File: src/rtl/dbg_bus_master.sv
// dbg_bus_master: UART-driven debug initiator for the PicoRV32-style native bus.
// Parses W/R/H/G byte commands from the receiver, performs one word access
// with a response timeout, and streams ACK/NAK or read data to the transmitter.
// Optional feature macro: DBG_AUTOINC_EN (post-increment address, 'w'/'r' cmds).
module dbg_bus_master #(
  parameter int         TIMEOUT  = 1024,
  parameter logic [7:0] ACK_BYTE = 8'h06,
  parameter logic [7:0] NAK_BYTE = 8'h15
) (
  input  logic        clk,
  input  logic        reset,
  input  logic        rx_valid,
  input  logic [7:0]  rx_data,
  output logic        tx_valid,
  output logic [7:0]  tx_data,
  input  logic        tx_ready,
  output logic        mem_valid,
  output logic [31:0] mem_addr,
  output logic [31:0] mem_wdata,
  output logic [3:0]  mem_wstrb,
  input  logic        mem_ready,
  input  logic [31:0] mem_rdata,
  output logic        cpu_hold,
  output logic        rx_overrun
);

  typedef enum logic [2:0] {S_IDLE, S_ADDR, S_DATA, S_BUS, S_RESP} state_t;

  // Last timer value before the access is abandoned (timer counts bus edges).
  localparam logic [15:0] TIMER_LAST = 16'(TIMEOUT - 1);

  state_t      r_state;
  logic        r_is_write;
  logic [1:0]  r_byte_cnt;
  logic [1:0]  r_last_idx;
  logic [15:0] r_timer;
  logic [31:0] r_addr;
  logic [31:0] r_wdata;
  logic [23:0] r_rbuf;
  logic [3:0]  r_wstrb;
  logic        r_mem_valid;
  logic        r_tx_valid;
  logic [7:0]  r_tx_data;
  logic        r_cpu_hold;
  logic        r_rx_overrun;

  assign mem_valid  = r_mem_valid;
  assign mem_addr   = r_addr;
  assign mem_wdata  = r_wdata;
  assign mem_wstrb  = r_wstrb;
  assign tx_valid   = r_tx_valid;
  assign tx_data    = r_tx_data;
  assign cpu_hold   = r_cpu_hold;
  assign rx_overrun = r_rx_overrun;

  // Command parser, bus sequencer and response streamer in one registered FSM.
  // NOTE: every state register is assigned with <= so all updates in this block
  // see the pre-edge values, regardless of statement order.
  always_ff @(posedge clk) begin
    if (reset) begin
      r_state      <= S_IDLE;
      r_is_write   <= 1'b0;
      r_byte_cnt   <= 2'd0;
      r_last_idx   <= 2'd0;
      r_timer      <= 16'd0;
      r_addr       <= 32'd0;
      r_wdata      <= 32'd0;
      r_rbuf       <= 24'd0;
      r_wstrb      <= 4'h0;
      r_mem_valid  <= 1'b0;
      r_tx_valid   <= 1'b0;
      r_tx_data    <= 8'h00;
      r_cpu_hold   <= 1'b0;
      r_rx_overrun <= 1'b0;
    end else begin
      case (r_state)
        S_IDLE: begin
          if (rx_valid) begin
            r_byte_cnt <= 2'd0;
            r_last_idx <= 2'd0;
            case (rx_data)
              8'h57: begin r_is_write <= 1'b1; r_state <= S_ADDR; end
              8'h52: begin r_is_write <= 1'b0; r_state <= S_ADDR; end
              8'h48: begin
                r_cpu_hold <= 1'b1;
                r_tx_data  <= ACK_BYTE;
                r_tx_valid <= 1'b1;
                r_state    <= S_RESP;
              end
              8'h47: begin
                r_cpu_hold <= 1'b0;
                r_tx_data  <= ACK_BYTE;
                r_tx_valid <= 1'b1;
                r_state    <= S_RESP;
              end
`ifdef DBG_AUTOINC_EN
              8'h77: begin r_is_write <= 1'b1; r_state <= S_DATA; end
              8'h72: begin
                // Reuse the held address: straight onto the bus.
                r_is_write  <= 1'b0;
                r_wstrb     <= 4'h0;
                r_timer     <= 16'd0;
                r_mem_valid <= 1'b1;
                r_state     <= S_BUS;
              end
`endif
              default: begin
                r_tx_data  <= NAK_BYTE;
                r_tx_valid <= 1'b1;
                r_state    <= S_RESP;
              end
            endcase
          end
        end

        S_ADDR: begin
          if (rx_valid) begin
            r_byte_cnt <= r_byte_cnt + 2'd1;
            if (r_byte_cnt == 2'd3) begin
              // Final address byte: drop the host's byte-offset bits.
              r_addr     <= {rx_data, r_addr[31:10], 2'b00};
              r_byte_cnt <= 2'd0;
              if (r_is_write) begin
                r_state <= S_DATA;
              end else begin
                r_wstrb     <= 4'h0;
                r_timer     <= 16'd0;
                r_mem_valid <= 1'b1;
                r_state     <= S_BUS;
              end
            end else begin
              r_addr <= {rx_data, r_addr[31:8]};
            end
          end
        end

        S_DATA: begin
          if (rx_valid) begin
            r_wdata    <= {rx_data, r_wdata[31:8]};
            r_byte_cnt <= r_byte_cnt + 2'd1;
            if (r_byte_cnt == 2'd3) begin
              r_byte_cnt  <= 2'd0;
              r_wstrb     <= 4'hF;
              r_timer     <= 16'd0;
              r_mem_valid <= 1'b1;
              r_state     <= S_BUS;
            end
          end
        end

        S_BUS: begin
          if (rx_valid) r_rx_overrun <= 1'b1;
          // Ready is checked first so a response on the final cycle succeeds.
          if (mem_ready) begin
            r_mem_valid <= 1'b0;
            r_tx_valid  <= 1'b1;
            r_state     <= S_RESP;
            if (r_is_write) begin
              r_tx_data  <= ACK_BYTE;
              r_last_idx <= 2'd0;
            end else begin
              r_tx_data  <= mem_rdata[7:0];
              r_rbuf     <= mem_rdata[31:8];
              r_last_idx <= 2'd3;
            end
`ifdef DBG_AUTOINC_EN
            r_addr <= r_addr + 32'd4;
`endif
          end else if (r_timer == TIMER_LAST) begin
            r_mem_valid <= 1'b0;
            r_tx_data   <= NAK_BYTE;
            r_tx_valid  <= 1'b1;
            r_last_idx  <= 2'd0;
            r_state     <= S_RESP;
          end else begin
            r_timer <= r_timer + 16'd1;
          end
        end

        S_RESP: begin
          if (rx_valid) r_rx_overrun <= 1'b1;
          if (tx_ready) begin
            if (r_byte_cnt == r_last_idx) begin
              r_tx_valid <= 1'b0;
              r_byte_cnt <= 2'd0;
              r_state    <= S_IDLE;
            end else begin
              r_tx_data  <= r_rbuf[7:0];
              r_rbuf     <= {8'h00, r_rbuf[23:8]};
              r_byte_cnt <= r_byte_cnt + 2'd1;
            end
          end
        end

        default: r_state <= S_IDLE;
      endcase
    end
  end

endmodule
File: config.mk
export PLATFORM = asap7
export DESIGN_NAME = dbg_bus_master
export DESIGN_NICKNAME = d
export VERILOG_FILES = /design/src/rtl/dbg_bus_master.sv
export SDC_FILE = /design/constraint.sdc
export NUM_CORES = 1
export LEC_CHECK = 0
export BUFFER_PORTS_ARGS = -buffer_cell BUFx2_ASAP7_75t_R
export CAP_MARGIN = 5
export CORE_MARGIN = 1
export CORE_UTILIZATION = 40
export CORNER = BC
export DETAILED_ROUTE_END_ITERATION = 12
export PLACE_DENSITY = 0.7
export SYNTH_ARGS = -nofsm -noshare
export SYNTH_HDL_FRONTEND = slang
export SYNTH_SLANG_ARGS = --single-unit
File: constraint.sdc
# times in ps, capacitances in fF
create_clock -name clk -period 205 [get_ports clk]
set_input_delay 30.75 -clock clk [delete_from_list [all_inputs] [get_ports clk]]
set_output_delay 30.75 -clock clk [all_outputs]
set_load 1 [all_outputs]
Yosys cells after proc, flatten, opt, wreduce, memory -nomap -nowiden
Cells that the tools add are included.
{"block": "classes", "shifts": 0, "eq_ne": 27, "muxes": 67, "div": 0, "n_bitwise": 0, "n_lt_le_gt_ge": 0, "reduce_logical": 27, "n_mul": 0, "add_sub_neg": 2}
{"operator": "$mux W16", "n": 7}
{"operator": "$mux W24", "n": 4}
{"operator": "$mux W8", "n": 6}
{"operator": "$pmux W16 S3", "n": 1}
{"operator": "$pmux W24 S2", "n": 1}
{"operator": "$eq A8 B7 Y1 const B", "n": 4}
{"operator": "$mux W3", "n": 10}
{"operator": "$ne A2 B2 Y1 const B", "n": 14}
{"operator": "$pmux W8 S3", "n": 1}
{"operator": "$mux W4", "n": 5}
{"operator": "$mux W2", "n": 9}
{"operator": "$reduce_and A6 Y1", "n": 3}
{"operator": "$add A16 B1 Y16 const B", "n": 1}
{"operator": "$eq A16 B10 Y1 const B", "n": 1}
{"operator": "$pmux W8 S2", "n": 1}
{"operator": "$reduce_and A8 Y1", "n": 2}
{"operator": "$pmux W3 S5", "n": 1}
{"operator": "$mux W1", "n": 14}
{"operator": "$reduce_bool A2 Y1", "n": 5}
{"operator": "$reduce_and A3 Y1", "n": 3}
{"operator": "$reduce_bool A3 Y1", "n": 3}
{"operator": "$pmux W4 S2", "n": 1}
{"operator": "$reduce_or A2 Y1", "n": 4}
{"operator": "$reduce_and A7 Y1", "n": 1}
{"operator": "other kinds (16)", "n": 21}
{"block": "totals", "output_inout_bits": 80, "romBits": 0, "mem_bits_rw": 0, "inputBits": 45, "latch_bits": 0, "elab_cells": 137, "regBits": 128, "memories": 0}

Depth between registers and ports, before layout
Gate-level depths: netlist (run 1).
{"block": "depth", "word_depth": 5, "ltp_mapped": 8, "mapped_depth_nobuf": 5}

Worst setup path after synthesis (run 1)
No wires, ideal clock.
{"block": "synth_path", "path_type": "reg-to-reg", "start": "reg r_timer[3]", "end": "reg r_timer[1]", "path_buffers": 1, "period_less_slack_ps": 221.3, "stages_incl_launch_ff": 7, "setup_time_ps": 15.2, "arrival_time_ps": 206.1, "required_ps": 189.8, "slack_ps": -16.3, "path_cell_list": "DFFHQNx1 -> OR5x2 -> OR3x2 -> OR3x1 -> BUFx6f -> OA211x2 -> OAI21x1"}
{"block": "synth_between", "elab_chain_cells": 3}
{"item": "from (decl)", "line": "36", "source": "logic [15:0] r_timer;"}
{"item": "from (signal assigned)", "line": "176", "source": "r_timer <= r_timer + 16'd1;"}
{"item": "$eq A16 B10 Y1", "line": "169", "source": "end else if (r_timer == TIMER_LAST) begin"}
{"item": "$ne A2 B2 Y1 (no source line)"}
{"item": "$reduce_and A8 Y1 (no source line)"}
No other way between the ends.
A chain may end at the register's enable or synchronous reset.

Worst setup path after layout (run 1)
{"block": "layout_path", "start": "reg r_state[1]", "end": "reg r_timer[14]"}
{"block": "layout_between", "elab_chain_cells": 3, "elab_cells_between_ends": 13, "classes_between": "10 x eq/ne; 1 x mux; 2 x reduce/logical"}
{"item": "from (decl)", "line": "32", "source": "state_t r_state;"}
{"item": "from (signal assigned)", "line": "61", "source": "r_state <= S_IDLE;"}
{"item": "from (signal assigned)", "line": "82", "source": "8'h57: begin r_is_write <= 1'b1; r_state <= S_ADDR; end"}
{"item": "from (signal assigned)", "line": "83", "source": "8'h52: begin r_is_write <= 1'b0; r_state <= S_ADDR; end"}
{"item": "$eq A3 B2 Y1 / $eq A3 B1 Y1 (equally long branches)", "line": "76", "source": "case (r_state)"}
{"item": "$ne A2 B2 Y1 (no source line) / $reduce_bool A3 Y1 (equally long branches)"}
{"item": "$reduce_and A8 Y1 (no source line)"}
Parallel ways exist; a longest one is shown, timed or not.

==> results_dict.tcl, run 1 <==
set metrics [dict create \
    drive_gt1_share_pct 46.1 \
    utilization_pct 51.3 \
    nNetsFinal 932 \
    via_count 6927 \
    power.internal_mw 1.62 \
    syn_area_um2 90.0 \
    vdd_ir_drop_max_v 0.00776 \
    cts-htree-levels 4 \
    timing.rr.end "r_timer[14]" \
    relSlewSlack_pct 74.1 \
    critical_path.cell_chain "BUFx3 > XNOR2x2 > AO211x2 > AND4x1 > BUFx3 > OA211x2 > AOI211x1" \
    clk_latency_ps 64 \
    synthArstFlopShare_pct 0 \
    synth_cell_type_count 38 \
    period_share_pct 98.9 \
    wl_per_cell_um 1.86 \
    holdCritPathClass "input port to flip-flop" \
    startpoint_type "flip-flop" \
    clkPwrFrac_pct 47.6 \
    synthTopCellsByArea "DFFHQNx1 (40%), OA211x2 (12%), NAND2x1 (8.7%), INVx1 (5.9%), AOI211x1 (4.7%)" \
    place_congestion 0.544 \
    synthFlopType "DFFHQNx1" \
    synth.most_common_cell "DFFHQNx1" \
    p_sw_mw 0.596 \
    numPortBuffers 124 \
    grt_max_degree 45 \
    clk_pin_slew_worst_paths_ps 13 \
    finalHoldViolations 0 \
    stdcell_area_um2 114 \
    period_needed_ps 203 \
    tns_ps 0 \
    cp.required_ps 252 \
    holdCritStartpoint "rx_data[1]" \
    vias_per_cell 6.86 \
    ios 125 \
    synth_common_cells "DFFHQNx1 (124), INVx1 (121), NAND2x1 (90), OA211x2 (90), BUFx2 (52)" \
    p_comb_share_pct 10.0 \
    hold_depth 3 \
    final.hold.worst_slack_ps 1.50 \
    max_stage_delay_ps 48 \
    drc 0 \
    die_w_um 17 \
    core_area_um2 222 \
    final_cells 1010 \
    post-dp-hpwl_um 1330 \
    ys_ff_latch 124 \
    start_util_pct 40.5 \
    crit_arrival_ps 250 \
    diodes 0 \
    die_area_um2 289 \
    cts_buffers 17 \
    rows 55 \
    worstSetupPathType "flip-flop to flip-flop" \
    drtAntennaViolNets 0 \
    crit_path_frequent_cell "BUFx3" \
    place_area_um2 104 \
    grt_pass1_wl_um 2960 \
    seqPwrFrac_pct 42.4 \
    cts_root_buf "BUFx4" \
    synth_warnings 1 \
    max_slew.worst_pin.slew_ps 82.8 \
    reg2reg_from "r_state[1]" \
    r2r_cells 7 \
    dp_cells 933 \
    syn_inst 696 \
    synth_top_cell_by_area "DFFHQNx1" \
    max_cap_viol_count 0 \
    setup_violations 0 \
    grt.overflow.total 0 \
    ys_seq_area_share_pct 40.2 \
    yosysTopAreaCellShare_pct 40.2 \
    finalClockSkew_ps 6.32 \
    reg2reg_slack_ps 2 \
    fmax_mhz 4930 \
    first_global_vias 6204 \
    p_per_area_nw_per_um2 19400 \
    rsz0062_at_grt "true" \
    cp_slowest_cell "DFFHQNx1" \
    syn_area_per_cell_um2 0.129 \
    numClockSinks 124 \
    fill_cells 1093 \
    drtPass1Iterations 4 \
    grtUsageTotal_pct 7.88 \
    p_leak_nw 79.3 \
    cp_max_fo 5 \
    die_h_um 17 \
    clock_path_buffers 2 \
    outcome "finished, final reports clean" \
    min_to "mem_wdata[25]" \
    cts_tree "built" \
    slew_violations 0 \
    drtIter0Drc 206 \
    synth.net_count 741 \
    p_sw_share_pct 26.9 \
    routed_wl_um 1880 \
    syn2layout_area_growth_pct 26.7 \
    end_kind "flip-flop" \
]
-- final cells by class --
| type | count | area (µm²) | share of cell area (%) |
|---|---|---|---|
| inverter | 121 | 5.31 | 4.66 |
| multi-input combinational | 394 | 44.5 | 39.0 |
| tap | 110 | 3.21 | 2.81 |
| sequential | 124 | 36.2 | 31.7 |
| timing repair buffer | 229 | 18.7 | 16.4 |
| clock buffer | 18 | 3.81 | 3.34 |
| clock inverter | 14 | 2.33 | 2.05 |
-- cell families (layout without fill, tap and decap cells) --
group	Yosys count	in the layout	synth area share [%]
and+or+nand+nor	195	195	20.6
buffers and inverters	178	382	10.8
xor gates and xnor gates	3	3	0.535
AOI/OAI and AO/OA	196	196	27.9
DFF	124	124	40.2
-- how the worst max path moves through the flow --
stage | from | to | cells past startpoint
after floorplan | r_timer[0] | r_timer[1] | 7
after global placement | r_state[0] | tx_data[1] | 7
after detailed placement | r_state[1] | tx_data[1] | 7
after CTS | r_state[1] | r_rbuf[0] | 7
after global routing | r_state[1] | r_timer[14] | 7
final | r_state[1] | r_timer[14] | 7
-- power by group through the flow --
| stage | Combinational, mW | Sequential, mW | Clock (mW) |
|---|---|---|---|
| finish | 0.222 | 0.940 | 1.05 |
| global route | 0.233 | 0.939 | 1.10 |
| CTS | 0.208 | 0.940 | 1.06 |
| detailed placement | 0.192 | 0.968 | 0 |
| global placement | 0.192 | 0.968 | 0 |
| floorplan | 0.134 | 0.967 | 0 |
-- worst max-delay path: cells and delay by family (launching register included) --
kind | cells | cell delay [ps]
XOR/XNOR | 1 | 26
AO/OA/AOI/OAI | 3 | 59
buffers and inverters | 2 | 37
flip-flops | 1 | 48
AND/OR/NAND/NOR | 1 | 17
-- per-stage QoR --
stage / worst slack, ps / power [mW]
CTS: 0.385 / 2.21
floorplan: -16.3 / 1.10
global placement: 1.14 / 1.16
global route: -3.63 / 2.27
detailed placement: 0.448 / 1.16
finish: 2.16 / 2.22
-- repair_timing --
action,CTS,global route
hold buffers,31,2
gates resized for setup,2,2
endpoints found under the hold margin,35,2
endpoints found under the setup margin,16,29
pin swaps,0,4
gates cloned,0,1
setup buffers,0,11
-- cell usage in the layout (no fill, tap or decap), types with 3 or more instances in the layout --
master | Yosys | routed
AO31x2 | 5 | 5
AO21x1 | 13 | 12
AOI211x1 | 24 | 24
AOI21x1 | 8 | 8
AO22x1 | 9 | 9
OR2x2 | 11 | 11
OR5x1 | 7 | 7
OR5x2 | 3 | 3
BUFx2 | 52 | 157
OA211x2 | 90 | 90
BUFx6f | 3 | 14
AO221x1 | 6 | 6
OAI21x1 | 13 | 13
NOR2x1 | 10 | 10
AND2x2 | 13 | 12
DFFHQNx1 | 124 | 124
AND3x1 | 14 | 14
NAND2x1 | 90 | 89
BUFx10 | 0 | 17
OR3x1 | 14 | 13
BUFx3 | 2 | 55
INVx1 | 121 | 120
AOI22x1 | 4 | 4
OR4x1 | 9 | 9
INVx3 | 0 | 4
CKINVDCx5p33 | 0 | 3
NAND3x1 | 5 | 5
OA21x2 | 17 | 17
AND4x1 | 13 | 13
-- sequential cells by signal (all words and copies together), names as in the netlist, 2 cells and up --
register / cells
r_rbuf: 24
r_state: 3
r_byte_cnt: 2
mem_addr: 32
r_timer: 16
mem_wdata: 32
tx_data: 8
-- layer usage --
layer  vias up  routed length, µm  share of wire [%]  track usage (%)
M7           -                  0                  0                0
M6           0                  0                  0                0
M5           0                 62                3.3             2.41
M4          72                202                 11             2.86
M3         432                845                 45             14.4
M2        3657                773                 41             19.1
M1        2766                  -                  -                -
Power figures use the tool's default switching activity.
==> run 2, diff against run 1 <==
--- a/config.mk
+++ b/config.mk
@@ -7,11 +7,12 @@
 export LEC_CHECK = 0
 export BUFFER_PORTS_ARGS = -buffer_cell BUFx2_ASAP7_75t_R
 export CAP_MARGIN = 5
-export CORE_MARGIN = 1
+export CORE_MARGIN = 2
 export CORE_UTILIZATION = 40
 export CORNER = BC
 export DETAILED_ROUTE_END_ITERATION = 12
-export PLACE_DENSITY = 0.7
+export PLACE_DENSITY = 0.62
+export SKIP_CTS_REPAIR_TIMING = 1
 export SYNTH_ARGS = -nofsm -noshare
 export SYNTH_HDL_FRONTEND = slang
 export SYNTH_SLANG_ARGS = --single-unit
==> run 2 against run 1 <==
Net effect: sequential share of layout area is 0.32 points higher; via count down 0.92%; cell count decreased by 0.79%; maximum frequency is 0.42% higher; die area increased by 25%; critical endpoint unchanged.
==> results_dict.tcl, run 2 (synthesis gave the netlist of run 1 again) <==
set metrics [dict create \
    cts-htree-levels 4 \
    cts_buffers 17 \
    diodes 0 \
    drive_gt1_share_pct 46.1 \
    critical_path.cell_chain "OR5x2 > OR3x2 > OR3x2 > OA211x2 > AOI211x1" \
    cts_tree "built" \
    tns_ps 0 \
    crit_arrival_ps 249 \
    core_area_um2 217 \
    worstSetupPathType "flip-flop to flip-flop" \
    final.hold.worst_slack_ps 2.61 \
    design_power_total_mw 2.22 \
    grtUsageTotal_pct 6.70 \
    max_cap_viol_count 0 \
    crit_path_frequent_cell "OR3x2" \
    p_per_area_nw_per_um2 19700 \
    clk_pin_slew_worst_paths_ps 11 \
    period_needed_ps 202 \
    clk_latency_ps 63 \
    period_share_pct 98.5 \
    holdCritPathClass "input port to flip-flop" \
    wl_per_cell_um 2.04 \
    grt_pass1_wl_um 3200 \
    dp_cells 925 \
    cp_slowest_cell "DFFHQNx1" \
    grt.overflow.total 0 \
    die_area_um2 361 \
    via_count 6863 \
    drtAntennaViolNets 0 \
    numClockSinks 124 \
    routed_wl_um 2050 \
    first_global_vias 6293 \
    syn2layout_area_growth_pct 25.5 \
    place_congestion 0.551 \
    rows 54 \
    drc 0 \
    die_w_um 19 \
    setup_violations 0 \
    drtPass1Iterations 4 \
    final_cells 1002 \
    clock_path_buffers 2 \
    finalHoldViolations 0 \
    place_ws_ps -5.16 \
    drtIter0Drc 198 \
    vdd_ir_drop_max_v 0.00641 \
    regArea_um2 36.2 \
    rsz0062_at_grt "true" \
    slew_violations 0 \
    die_h_um 19 \
    setup_ws_ps 3.01 \
    cp.required_ps 252 \
    fill_cells 1095 \
    numPortBuffers 124 \
    relSlewSlack_pct 77.2 \
    post-dp-hpwl_um 1500 \
    critical_path_buf_inv_count 0 \
    fmax_mhz 4950 \
    finalClockSkew_ps 4.97 \
    cp_max_fo 5 \
    max_slew.worst_pin.slew_ps 72.8 \
    p_leak_nw 79.4 \
    start_util_pct 41.4 \
    end_kind "flip-flop" \
    grt_max_degree 63 \
    multi_input_area_um2 44.6 \
    critical-path-top-delay-family "simple AND/OR/NAND/NOR gates" \
    ios 125 \
    cts_root_buf "BUFx4" \
    layout_common_cells "BUFx2 (159), DFFHQNx1 (122), INVx1 (121)" \
    vias_per_cell 6.85 \
    outcome "finished, final reports clean" \
    startpoint_type "flip-flop" \
    max_stage_delay_ps 46 \
    layout_commonest_cell "BUFx2" \
    nNetsFinal 926 \
]
-- run 2: changes by cell type in the layout (fill, tap and decap cells not counted), sizes merged --
| cell | change |
|---|---|
| OA21 | +1 |
| BUF | -3 |
| CKINVDC | -4 |
-- run 2: path summary, 6_finish.rpt --
path,start,endpoint,slack [ps],cells past startpoint
max,r_timer[1],r_timer[14],3,5
min,rx_valid,rx_overrun,3,4
max reg2reg,r_timer[1],r_timer[14],3,5
min reg2reg,r_rbuf[12],r_rbuf[12],40,1
-- run 2: metal layers --
metal  vias to the layer above  GRT usage [%]  wire (µm)
M3                         364           12.1        922
M4                          66           2.43        175
M2                        3677           16.0        874
M6                           0              0          0
M5                           0           2.28         73
M1                        2756              -          -
M7                           -              0          0
-- run 2: worst reg2reg max path, stage by stage, from the launching register on --
cell and delay [ps]:
DFFHQNx1 46, OR5x2 40, OR3x2 29, OR3x2 32, OA211x2 30, AOI211x1 11
-- run 2: area by class of cell --
type	instances	area share, %
Clock buffer	22	3.95
Clock inverter	10	0.826
Inverter	121	4.69
Multi-Input combinational cell	395	39.5
Sequential cell	124	32.0
Tap cell	108	2.79
Timing Repair Buffer	222	16.2
-- run 2: per-stage QoR --
stage	util (%)	cell area, µm²
floorplan	-	90.4
global placement	47.8	104
detailed placement	47.8	104
CTS	50.3	109
global route	52.0	113
finish	52.0	113
-- run 2: where the power goes --
part           internal (mW)  switching [mW]
clock network          0.641           0.430
registers              0.933         0.00764
logic                 0.0985           0.112
